===== src/rtl/blink_scheduler.sv =====
// Phase-counter owner and per-channel blink mode sequencer for NCH downstream blinkers.
// Each channel decodes OFF/ON/BLINK/BURST from the shared counter into a blinker count/mask pair.
module blink_scheduler #(
    parameter int unsigned NCH = 4,
    parameter int unsigned CW  = 16
) (
    input  logic                 clk,
    input  logic                 rst,
    input  logic                 en,
    input  logic                 cfg_valid,
    output logic                 cfg_ready,
    input  logic [2:0]           cfg_chan,
    input  logic [1:0]           cfg_mode,
    input  logic [3:0]           cfg_rate,
    input  logic [3:0]           cfg_burst,
    output logic [NCH*CW-1:0]    ch_count,
    output logic [NCH*CW-1:0]    ch_mask,
    output logic [NCH-1:0]       blink,
    output logic [NCH-1:0]       busy
);

    localparam int unsigned MW = 2;
    localparam int unsigned RW = 4;
    localparam int unsigned BW = 4;

    localparam logic [MW-1:0] MODE_OFF   = 2'd0;
    localparam logic [MW-1:0] MODE_ON    = 2'd1;
    localparam logic [MW-1:0] MODE_BLINK = 2'd2;
    localparam logic [MW-1:0] MODE_BURST = 2'd3;

    typedef struct packed {
        logic [MW-1:0] mode;
        logic [RW-1:0] rate;
        logic [BW-1:0] remain;
    } chan_t;

    logic [CW-1:0] cnt_q;
    logic [CW-1:0] cnt_d;
    logic [CW-1:0] cnt_inc;
    logic          ready_d;
    logic          accept;
    chan_t         ch_q [NCH];
    chan_t         ch_d [NCH];

    // State register: counter, handshake and per-channel mode state.
    always_ff @(posedge clk) begin
        if (rst) begin
            cnt_q     <= '0;
            cfg_ready <= 1'b0;
            for (int unsigned i = 0; i < NCH; i++) begin
                ch_q[i] <= '0;
            end
        end else begin
            cnt_q     <= cnt_d;
            cfg_ready <= ready_d;
            for (int unsigned i = 0; i < NCH; i++) begin
                ch_q[i] <= ch_d[i];
            end
        end
    end

    // Next-state: falling-edge burst accounting first, then a config write overrides it.
    always_comb begin
        accept  = cfg_valid & cfg_ready;
        cnt_inc = cnt_q + CW'(1);
        cnt_d   = en ? cnt_inc : cnt_q;
        ready_d = ~accept;
        for (int unsigned i = 0; i < NCH; i++) begin
            ch_d[i] = ch_q[i];
            if ((ch_q[i].mode == MODE_BURST) && en &&
                cnt_q[ch_q[i].rate] && !cnt_inc[ch_q[i].rate]) begin
                ch_d[i].remain = ch_q[i].remain - BW'(1);
                if (ch_q[i].remain == BW'(1)) begin
                    ch_d[i].mode = MODE_OFF;
                end
            end
            if (accept && (cfg_chan == 3'(i))) begin
                ch_d[i].rate   = cfg_rate;
                ch_d[i].mode   = cfg_mode;
                ch_d[i].remain = '0;
                if (cfg_mode == MODE_BURST) begin
                    ch_d[i].remain = cfg_burst;
                    // An empty burst never starts.
                    if (cfg_burst == '0) begin
                        ch_d[i].mode = MODE_OFF;
                    end
                end
            end
        end
    end

    // Output decode from registered state only.
    always_comb begin
        ch_count = '0;
        ch_mask  = '0;
        blink    = '0;
        busy     = '0;
        for (int unsigned i = 0; i < NCH; i++) begin
            case (ch_q[i].mode)
                MODE_ON: begin
                    ch_count[i*CW +: CW] = CW'(1);
                    ch_mask[i*CW +: CW]  = CW'(1);
                    blink[i]             = 1'b1;
                end
                MODE_BLINK, MODE_BURST: begin
                    ch_count[i*CW +: CW] = cnt_q >> ch_q[i].rate;
                    ch_mask[i*CW +: CW]  = CW'(1);
                    blink[i]             = cnt_q[ch_q[i].rate];
                end
                default: begin
                    ch_count[i*CW +: CW] = '0;
                    ch_mask[i*CW +: CW]  = '0;
                    blink[i]             = 1'b0;
                end
            endcase
            busy[i] = (ch_q[i].mode == MODE_BURST);
        end
    end

endmodule


===== config.mk =====
export PLATFORM = asap7
export DESIGN_NAME = blink_scheduler
export DESIGN_NICKNAME = d
export VERILOG_FILES = /design/src/rtl/blink_scheduler.sv
export SDC_FILE = /design/constraint.sdc
export NUM_CORES = 1
export LEC_CHECK = 0
export BUFFER_PORTS_ARGS = -buffer_cell BUFx4_ASAP7_75t_R
export CAP_MARGIN = 0
export CORE_UTILIZATION = 60
export CORNER = BC
export CTS_CLUSTER_DIAMETER = 5
export DETAILED_ROUTE_END_ITERATION = 16
export PLACE_DENSITY = 0.95
export SLEW_MARGIN = 20
export SYNTH_ARGS = -nofsm -noshare
export SYNTH_HDL_FRONTEND = slang
export SYNTH_SLANG_ARGS = --single-unit
export TNS_END_PERCENT = 100

===== constraint.sdc =====
# times in ps, capacitances in fF
create_clock -name clk -period 570 [get_ports clk]
set_input_delay 57 -clock clk [delete_from_list [all_inputs] [get_ports clk]]
set_output_delay 57 -clock clk [all_outputs]
set_load 0.5 [all_outputs]

* Yosys cells after proc, flatten, opt, wreduce, memory -nomap -nowiden *
Memory sizes are Yosys's and may differ from the RTL's.
Index checks and enable logic that the tools add are counted.

word-level totals
  register bits = 17
  RAM bits = 40
  input bits = 17
  output and inout bits = 137
  memories kept = 1

operators by class
  $add $sub $neg = 5
  $lt $le $gt $ge = 4
  equal/unequal tests = 20
  shift operators = 4
  multiplexer cells = 54
  bitwise operators = 6
  reductions and logical operators = 30

memories
  memory  depth  width  rd ports  clocked after memory_dff  wr ports  line  RTL
  ch_q    4      10     4         0                         4         42    chan_t ch_q [NCH];

operator list
  cell                   number
  $pmux 16 s2            4
  $mux 10                8
  $shr 16x4->16          4
  $bmux 1 s4             8
  $lt 4x5->1 const B     4
  $mux 2                 10
  $mux 4                 5
  $eq 2x2->1 const B     9
  $add 16x1->16 const B  1
  $eq 4x1->1 const B     4
  $logic_and 1x1->1      16
  $sub 4x1->4 const B    4
  $mux 1                 15
  $reduce_or 3->1        4
  $eq 2x1->1 const B     4
  $pmux 1 s2             4
  $reduce_or 2->1        4
  $eq 3x2->1 const B     2
  $logic_not 1->1        4
  $logic_not 4->1        1
  $or 1x1->1             4
  $eq 3x1->1 const B     1
  $logic_not 3->1        1
  $and 1x1->1            1
  $not 1->1              1

* Longest topological paths before layout *
Gate-level depths: netlist (run 1).

  depth after elaboration = 8
  depth in mapped cells = 12
  mapped depth without buffers = 8

* Worst setup path after synthesis (run 1) *
No wires, ideal clock.

  path kind = register -> register
  start point = reg cnt_q[3]
  end point = mem ch_q[3][3] in the netlist's numbering
  setup time = 13.9 ps
  arrival = 277.8 ps
  path slack = 278.3 ps
  stages on the path, launching flop included = 13
  path buffers = 4
  cell sequence = DFFHQNx1 BUFx6f OR5x1 BUFx6f OR3x1 BUFx6f OA211x2 AO21x1 AO221x1 OA211x2 BUFx6f OA211x2 AOI211x1

RTL lines
  element                 line  RTL
  start, declared         37    logic [CW-1:0] cnt_q;
  start signal, assigned  54    cnt_q <= cnt_d;
  end, declared           42

==> results.toml, run 1 <==
[route]
drt_iter0_drc = 459
route.m3.wl_um = 1420
wl_m4_um = 481
drc_errors = 0
via_count = 10500
route.detailed.wl_per_inst_um = 2.38
drt_first_pass_iters = 4
wirelength_um = 2890
m2Wirelength_um = 831
post_drt_via_cell_ratio = 8.62
ant_nets = 0

[synthesis]
synth_top_area_share_pct = 14.3
yosysTopAreaCell = "DFFHQNx1"
ys_dominant_reg_cell = "DFFHQNx1"
synth_top_cells_by_count = "BUFx2, OA211x2, NAND2x1"
syn-cell-area_um2 = 117
synth_area_per_cell_um2 = 0.105
async_flop_share_pct = 0
yosysMostFrequentCell = "BUFx2"
ys_ff_latch = 57
synthTopCellsByArea = "DFFHQNx1, OA211x2, BUFx2"
yosys_warnings = 1
synth_seq_area_share_pct = 14.3
synth_cell_types = 43
synth_cells = 1110

[cts]
clkTransAtPathRegs_ps = 17
root_buffer = "BUFx4"
cts_setup_buffers = 0
cts_tree = "done"
insertion_delay_ps = 48
cts.sinks = 57
cts-resized-gates = 0
cts.htree.levels = 3
cts_buffers = 9
clk_path_buf_depth = 2
cts_hold_buf = 0

[cells_and_area]
fillers = 977
nNetsFinal = 1124
drive_gt1_share_pct = 41.5
antennaDiodeCount = 0
area_delta_synth_final_pct = 3.49

[pwr]
p_total_uw = 403
p_seq_share_pct = 40.7
ir_drop_mv = 1.51
internal_power_uw = 282
p_sw_uw = 121
p_per_area_mw_per_mm2 = 3340
p_comb_share_pct = 22.0
clkPwrFrac_pct = 37.3
power.leakage_uw = 0.0906
switching_share_pct = 30.0

[place]
io_buffer_count = 93
gp_congestion = 0.613
dp_slack_ps = 182
dp_hpwl_um = 2070

[global_routing]
grt-ovfl-total = 0
grt_pass1_wl_um = 4340
grt_pass1_vias = 8996
grt_max_degree = 54
track_usage_pct = 13.3

[sta]
tightest_slew_ps = 226
skew_ps = 2.84
rsz0062_at_grt = "false"
hold_viol_final = 0
report.final.slew_viol_count = 0
finalSetupViolations = 0
setup_slack_ps = 132
fin_crit_ps = 438
slew_headroom_pct = 29.3
tns_ps = 0
period_share_pct = 76.8
max_freq_mhz = 2280

[worst_hold_path]
hold-path-cell-count = 2
min-delay-start = "rst"
holdPathEnd = "ch_q[3][2]"
hp-class = "input port to register"

[worst_setup_path]
r2r_start = "ch_q[3][4]"
cp_cell_sequence = "INVx1 -> AND2x2 -> AO22x1 -> OR2x2 -> OA211x2 -> OA21x2 -> BUFx4"
critPathSlowestCell = "DFFHQNx1"
startpoint_type = "register"
cp-end-kind = "output pin"
slowest_delay_ps = 99
worst-path-max-fanout = 27
reg2reg_slack_ps = 173
reg2reg_depth = 8
worstPathArrival_ps = 381
timing_worst_setup_path_type = "register to output pin"
worst_r2r_endpoint = "ch_q[3][3]"
crit_required_ps = 513

[job]
max-cap-violations = 0

[die]
core.rowCount = 51
die_w_um = 15.9
io_pins = 154
start_util_pct = 61.0
coreArea_um2 = 191
die_y_um = 15.9
die-area_um2 = 254

[status]
outcome = "completed"
-- power by group through the flow --
stage | clock (uW) | combinational, uW | sequential (uW)
after CTS | 148 | 86.1 | 164
final | 150 | 88.6 | 164
after global placement | 0 | 85.2 | 169
after global routing | 153 | 91.8 | 164
after detailed placement | 0 | 85.9 | 169
after floorplan | 0 | 90.6 | 162
-- state kept, by name, summed over array words and instances, names as in the netlist --
signal	flops
ch_q	40
cnt_q	16
cfg_ready	1
-- cell families (layout without fill, tap and decap cells) --
kind of cell / Yosys count / count (layout) / share of synthesized area (%)
AO/OA/AOI/OAI: 368 / 368 / 35.6
XOR/XNOR: 17 / 17 / 2.35
buffers and inverters: 242 / 185 / 14.5
flip-flops: 57 / 57 / 14.3
other: 1 / 60 / 0.0375
AND/OR/NAND/NOR: 425 / 425 / 33.2
-- cell usage in the layout (no fill, tap or decap), drive strengths merged, types with 14 or more instances in the layout --
cell    instances
DFFHQN         57
OA211         117
NAND2         102
OR4            18
OAI21          15
TIELO          60
AO32           14
AND3           55
OA21           73
INV            73
XNOR2          15
AO21           98
OR2            42
OR3            49
AND2           79
NOR2           41
AND4           23
BUF           112
-- worst max-delay path by stage --
stage                     from      endpoint  slack, ps  cells after the start
floorplan             cnt_q[3]    ch_q[3][3]        278                     12
global placement    ch_q[3][4]    ch_q[3][3]        190                      8
detailed placement  ch_q[3][4]    ch_q[3][3]        182                      8
CTS                 ch_q[3][4]  ch_count[49]        139                      7
global route        ch_q[3][4]  ch_count[49]        124                      7
finish              ch_q[3][4]  ch_count[49]        132                      7
-- cell type report --
class / instances / area, um2 / area share (%)
Timing Repair Buffer: 100 / 10.4 / 8.59
Tap cell: 102 / 2.97 / 2.47
Sequential cell: 57 / 16.6 / 13.8
Multi-Input combinational cell: 810 / 82.9 / 68.8
Tie cell: 60 / 2.62 / 2.18
Clock inverter: 4 / 0.365 / 0.302
Clock buffer: 12 / 1.71 / 1.41
Inverter: 69 / 3.02 / 2.50
-- per-layer routing --
metal | GRT usage (%) | share of wire, % | up-vias
M7 | 0 | 0 | -
M6 | 0 | 0.24 | 0
M5 | 4.33 | 5.2 | 8
M4 | 4.12 | 17 | 197
M3 | 27.5 | 49 | 1136
M2 | 28.3 | 29 | 5314
M1 | - | - | 3811
-- critical path, delay by kind of cell (launching register included) --
kind / cells / cell delay, ps
buf+inv: 2 / 103
simple gates: 2 / 59
compound gates: 3 / 67
flops: 1 / 99
-- metrics by stage --
| step | util (%) | hold WS, ps | std cells | instance area, um2 |
|---|---|---|---|---|
| 4_1_cts | 62.9 | 33.1 | 1212 | 120 |
| 3_5_place_dp | 61.8 | 44.4 | 1196 | 118 |
| 2_1_floorplan | - | 42.3 | 1169 | 119 |
| 5_1_grt | 63.1 | 32.9 | 1214 | 121 |
| 3_3_place_gp | 61.8 | 43.7 | 1196 | 118 |
| 6_report | 63.1 | 33.8 | 1214 | 121 |
Power figures use the tool's default switching activity.
==> run 2, diff against run 1 <==
- CORE_UTILIZATION: 60 -> 53
- PLACE_DENSITY: 0.95 -> 0.91
- clock period: 570 -> 392 ps (I/O delays scaled with it)
==> run 2 against run 1 <==
Clock skew rose by 0.73 ps. Global-route usage decreased by 1.4 points. Via count is 0.88% lower. Clock-buffer cell count did not move. Critical endpoint is now ch_q[1][1]. Non-clock buffer count grew 22. Clock power up 79%. Final cell count rose by 2.3%. Register-to-register slack got worse by 130 ps. Largest cell class unchanged. Worst hold slack lost 18 ps. Flip-flop and latch count unchanged.
==> results.toml, run 2 (synthesis results as in run 1) <==
[status]
outcome = "completed"

[worst_hold_path]
hold-path-cell-count = 3
hp-class = "input port to register"
min-delay-start = "cfg_valid"
holdPathEnd = "cfg_ready"

[cts]
cts-resized-gates = 0
cts_setup_buffers = 0
clkTransAtPathRegs_ps = 19
cts.sinks = 57
insertion_delay_ps = 48
cts_tree = "done"
root_buffer = "BUFx4"
cts.htree.levels = 3
cts_hold_buf = 0
clk_path_buf_depth = 2
cts_buffers = 9

[global_routing]
grt-ovfl-total = 0
grt_pass1_wl_um = 4440
grt_pass1_vias = 9028
track_usage_pct = 11.9
grt_max_degree = 42

[cells_and_area]
area_delta_synth_final_pct = 5.60
drive_gt1_share_pct = 42.6
multi_input_area_um2 = 82.9
largest_register_ff_count = 40
biggestRegsByFlops = "ch_q: 40 flops, cnt_q: 16 flops, cfg_ready: 1 flops"
regArea_um2 = 16.6
layout_common_cells = "OA211x2, NAND2x1, BUFx4"
mostFrequentLayoutCell = "OA211x2"
fin_util_pct = 57.1
regMostFlops = "ch_q"
fillers = 1101
layout.cells.non_filler = 1242
antennaDiodeCount = 0
nNetsFinal = 1146

[worst_setup_path]
r2r_start = "cnt_q[2]"
timing_worst_setup_path_type = "register to register"
reg2reg_depth = 8
crit_required_ps = 430
worst_r2r_endpoint = "ch_q[1][1]"
startpoint_type = "register"
worst-path-max-fanout = 12
cp-end-kind = "register"
worstPathArrival_ps = 384
reg2reg_slack_ps = 46

[sta]
report.final.slew_viol_count = 0
hold_viol_final = 0
rsz0062_at_grt = "false"
worst_hold_slack_ps = 16.0
tightest_slew_ps = 130
max_freq_mhz = 2890
skew_ps = 3.57
finalSetupViolations = 0
period_share_pct = 88.2
tns_ps = 0
fin_crit_ps = 346
slew_headroom_pct = 59.4

[die]
coreArea_um2 = 216
start_util_pct = 54.0
io_pins = 154
core.rowCount = 54
die-area_um2 = 283
die_y_um = 16.8
die_w_um = 16.8

[route]
ant_nets = 0
drt_iter0_drc = 421
via_count = 10400
wirelength_um = 2910
route.detailed.wl_per_inst_um = 2.34
post_drt_via_cell_ratio = 8.35
drc_errors = 0
drt_first_pass_iters = 4

[place]
dp_hpwl_um = 2160
io_buffer_count = 93
gp_congestion = 0.596
dp.cells = 1226

[pwr]
p_per_area_mw_per_mm2 = 5170
power.leakage_uw = 0.0942
p_total_uw = 636
ir_drop_mv = 3.01

[job]
max-cap-violations = 0
## run 2: how the worst max path moves through the flow
stage          slack (ps)     start    endpoint
2_1_floorplan         100  cnt_q[3]  ch_q[3][3]
3_3_place_gp           57  cnt_q[2]  ch_q[1][1]
3_5_place_dp           52  cnt_q[2]  ch_q[1][1]
4_1_cts                53  cnt_q[2]  ch_q[1][1]
5_1_grt                39  cnt_q[2]  ch_q[1][1]
6_report               46  cnt_q[2]  ch_q[1][1]
## run 2: report_power, final
group	leakage (uW)	switching, uW	internal [uW]
Combinational	0.0825	70.2	66.7
Clock	0.00238	105	164
Sequential	0.00937	6.80	224
Total	0.0942	182	454
## run 2: metrics by stage
stage,setup slack (ps),cell area (um2)
global route,38.9,123
global placement,56.5,120
detailed placement,51.9,120
CTS,53.4,123
finish,46.4,123
floorplan,100,119
## run 2: layout make-up
class	count	share of cell area, %
timing repair buffer	122	9.82
clock buffer	12	1.81
tie	60	2.13
sequential	57	13.5
inverter	69	2.45
tap	108	2.56
multi-input combinational	810	67.4
clock inverter	4	0.332
## run 2: per-layer routing
metal / routed length, um / vias to the layer above / global-route usage (%)
M1: - / 3855 / -
M6: 0 / 0 / 0
M5: 127 / 0 / 3.43
M2: 872 / 5348 / 25.7
M4: 472 / 174 / 4.29
M7: 0 / - / 0
M3: 1440 / 997 / 24.3
## run 2: critical path, stage by stage, from the launching register on
cell	delay, ps
DFFHQNx1	61
OR4x2	57
OR3x1	49
OA211x2	34
AO221x1	25
AOI22x1	11
AND4x1	44
AND5x1	33
AO221x1	16
==> run 3, diff against run 2 <==
- ABC_AREA: not set -> 1
==> run 3 against run 2 <==
Setup slack got worse by 0.054 ps. Non-clock buffer count fell by 7. Critical path depth rose by 2. Sequential share of layout area rose by 0.17 points.
==> results.toml, run 3 <==
[status]
outcome = "completed"

[die]
start_util_pct = 53.7
die_w_um = 16.7
die-area_um2 = 279
die_y_um = 16.7
io_pins = 154
coreArea_um2 = 213
core.rowCount = 54

[global_routing]
grt-ovfl-total = 0
track_usage_pct = 11.7
grt_pass1_vias = 8736
grt_pass1_wl_um = 4280
grt_max_degree = 36

[sta]
tns_ps = 0
hold_viol_final = 0
period_share_pct = 88.2
max_freq_mhz = 2890
slew_headroom_pct = 54.6
report.final.slew_viol_count = 0
skew_ps = 3.31
tightest_slew_ps = 145
fin_crit_ps = 346
rsz0062_at_grt = "false"
finalSetupViolations = 0

[worst_hold_path]
holdPathEnd = "cfg_ready"
hold-path-cell-count = 2
hp-class = "input port to register"
min-delay-start = "cfg_valid"

[synthesis]
async_flop_share_pct = 0
yosysTopAreaCell = "DFFHQNx1"
ys_dominant_reg_cell = "DFFHQNx1"
synth_cell_types = 34
synth_top_cells_by_count = "BUFx2, AO21x1, NOR2x1"
synth_area_per_cell_um2 = 0.103
synth_top_area_share_pct = 14.5
syn-cell-area_um2 = 115
yosysMostFrequentCell = "BUFx2"
synthTopCellsByArea = "DFFHQNx1, AO21x1, AOI21x1"
yosys_warnings = 1
synth_cells = 1109
ys_ff_latch = 57
synth_seq_area_share_pct = 14.5

[worst_setup_path]
startpoint_type = "register"
cp-end-kind = "output pin"
worst_r2r_endpoint = "ch_q[0][0]"
worst-path-max-fanout = 23
r2r_start = "ch_q[0][5]"
crit_required_ps = 353
reg2reg_slack_ps = 78
worstPathArrival_ps = 306
cp_cell_sequence = "BUFx6f -> NOR2x1 -> AO21x1 -> NAND2x1 -> NAND2x1 -> NAND2x1 -> NAND2x1 -> AO21x1 -> OA21x2 -> BUFx4"
critPathSlowestCell = "DFFHQNx1"
cpMostUsedCell = "NAND2x1"
timing_worst_setup_path_type = "register to output pin"
critPathBufInv = 2
reg2reg_depth = 11
critPathTopFamily = "flip-flops"
slowest_delay_ps = 76

[cells_and_area]
largest_register_ff_count = 40
layout.cells.non_filler = 1252
biggestRegsByFlops = "ch_q: 40 flops, cnt_q: 16 flops, cfg_ready: 1 flops"
antennaDiodeCount = 0
fillers = 1071
regArea_um2 = 16.6
multi_input_area_um2 = 83.0
fin_util_pct = 57.0
regMostFlops = "ch_q"
nNetsFinal = 1158
design_area_um2 = 122
area_delta_synth_final_pct = 6.14
mostFrequentLayoutCell = "AO21x1"
layout_common_cells = "AO21x1, NOR2x1, NAND2x1"
drive_gt1_share_pct = 25.3

[route]
drt_first_pass_iters = 4
via_count = 9786
drc_errors = 0
post_drt_via_cell_ratio = 7.82
wirelength_um = 2780
route.detailed.wl_per_inst_um = 2.22
ant_nets = 0
drt_iter0_drc = 209

[job]
max-cap-violations = 0

[cts]
cts_buffers = 9
clkTransAtPathRegs_ps = 16
cts.sinks = 57
cts.htree.levels = 3
cts_hold_buf = 0
root_buffer = "BUFx4"
clk_path_buf_depth = 2
cts-resized-gates = 0
insertion_delay_ps = 47
cts_setup_buffers = 0
cts_tree = "done"

[place]
io_buffer_count = 93
place_area_um2 = 120
gp_congestion = 0.594
dp_hpwl_um = 2120
dp.cells = 1238

[pwr]
p_total_uw = 640
ir_drop_mv = 2.39
power.leakage_uw = 0.0815
p_per_area_mw_per_mm2 = 5260
## run 3: final cells by class
class / count / share of cell area [%]
tie: 60 / 2.16
multi-input combinational: 827 / 68.3
inverter: 71 / 2.55
clock inverter: 2 / 0.120
sequential: 57 / 13.7
timing repair buffer: 115 / 9.44
tap: 108 / 2.59
clock buffer: 12 / 1.20
## run 3: worst register-to-register path, delay by kind of cell (launching register included)
kind / cells / stage delay (ps)
DFF: 1 / 38
buffers and inverters: 2 / 98
and+or+nand+nor: 2 / 46
AOI/OAI and AO/OA: 7 / 119
## run 3: power by group
group | total, uW | switching [uW] | internal, uW | leakage, uW
Combinational | 213 | 122 | 90.4 | 0.0709
Sequential | 248 | 20.4 | 228 | 0.00932
Clock | 179 | 84.4 | 94.5 | 0.00128
## run 3: stage by stage
stage          hold slack [ps]  setup slack (ps)
2_1_floorplan             35.1               127
3_3_place_gp              41.6              93.3
3_5_place_dp              42.9              86.3
4_1_cts                   3.34              50.1
5_1_grt                   1.94              38.6
6_report                  4.12              46.4
## run 3: cells by family (layout without fill, tap and decap cells)
group	after synthesis	count (layout)	synth area share, %
buffers and inverters	224	200	13.0
other	1	60	0.0382
flip-flops	57	57	14.5
AO/OA/AOI/OAI	408	408	37.5
XOR/XNOR	9	9	1.26
AND/OR/NAND/NOR	410	410	33.7
## run 3: how the worst max path moves through the flow
| stage | start | endpoint | slack [ps] | cells past startpoint |
|---|---|---|---|---|
| detailed placement | cnt_q[3] | ch_q[3][1] | 86 | 11 |
| floorplan | ch_q[2][4] | ch_count[33] | 127 | 9 |
| CTS | ch_q[3][4] | ch_count[48] | 50 | 8 |
| finish | ch_q[3][4] | ch_count[48] | 46 | 10 |
| global placement | cnt_q[3] | ch_q[3][1] | 93 | 10 |
| global route | ch_q[0][5] | ch_count[0] | 39 | 9 |
## run 3: layer usage
metal | GRT usage [%] | vias up | wire, um
M1 | - | 3673 | -
M2 | 24.0 | 5105 | 836
M3 | 24.8 | 838 | 1420
M4 | 3.94 | 170 | 378
M5 | 4.11 | 0 | 144
M6 | 0 | 0 | 0
M7 | 0 | - | 0
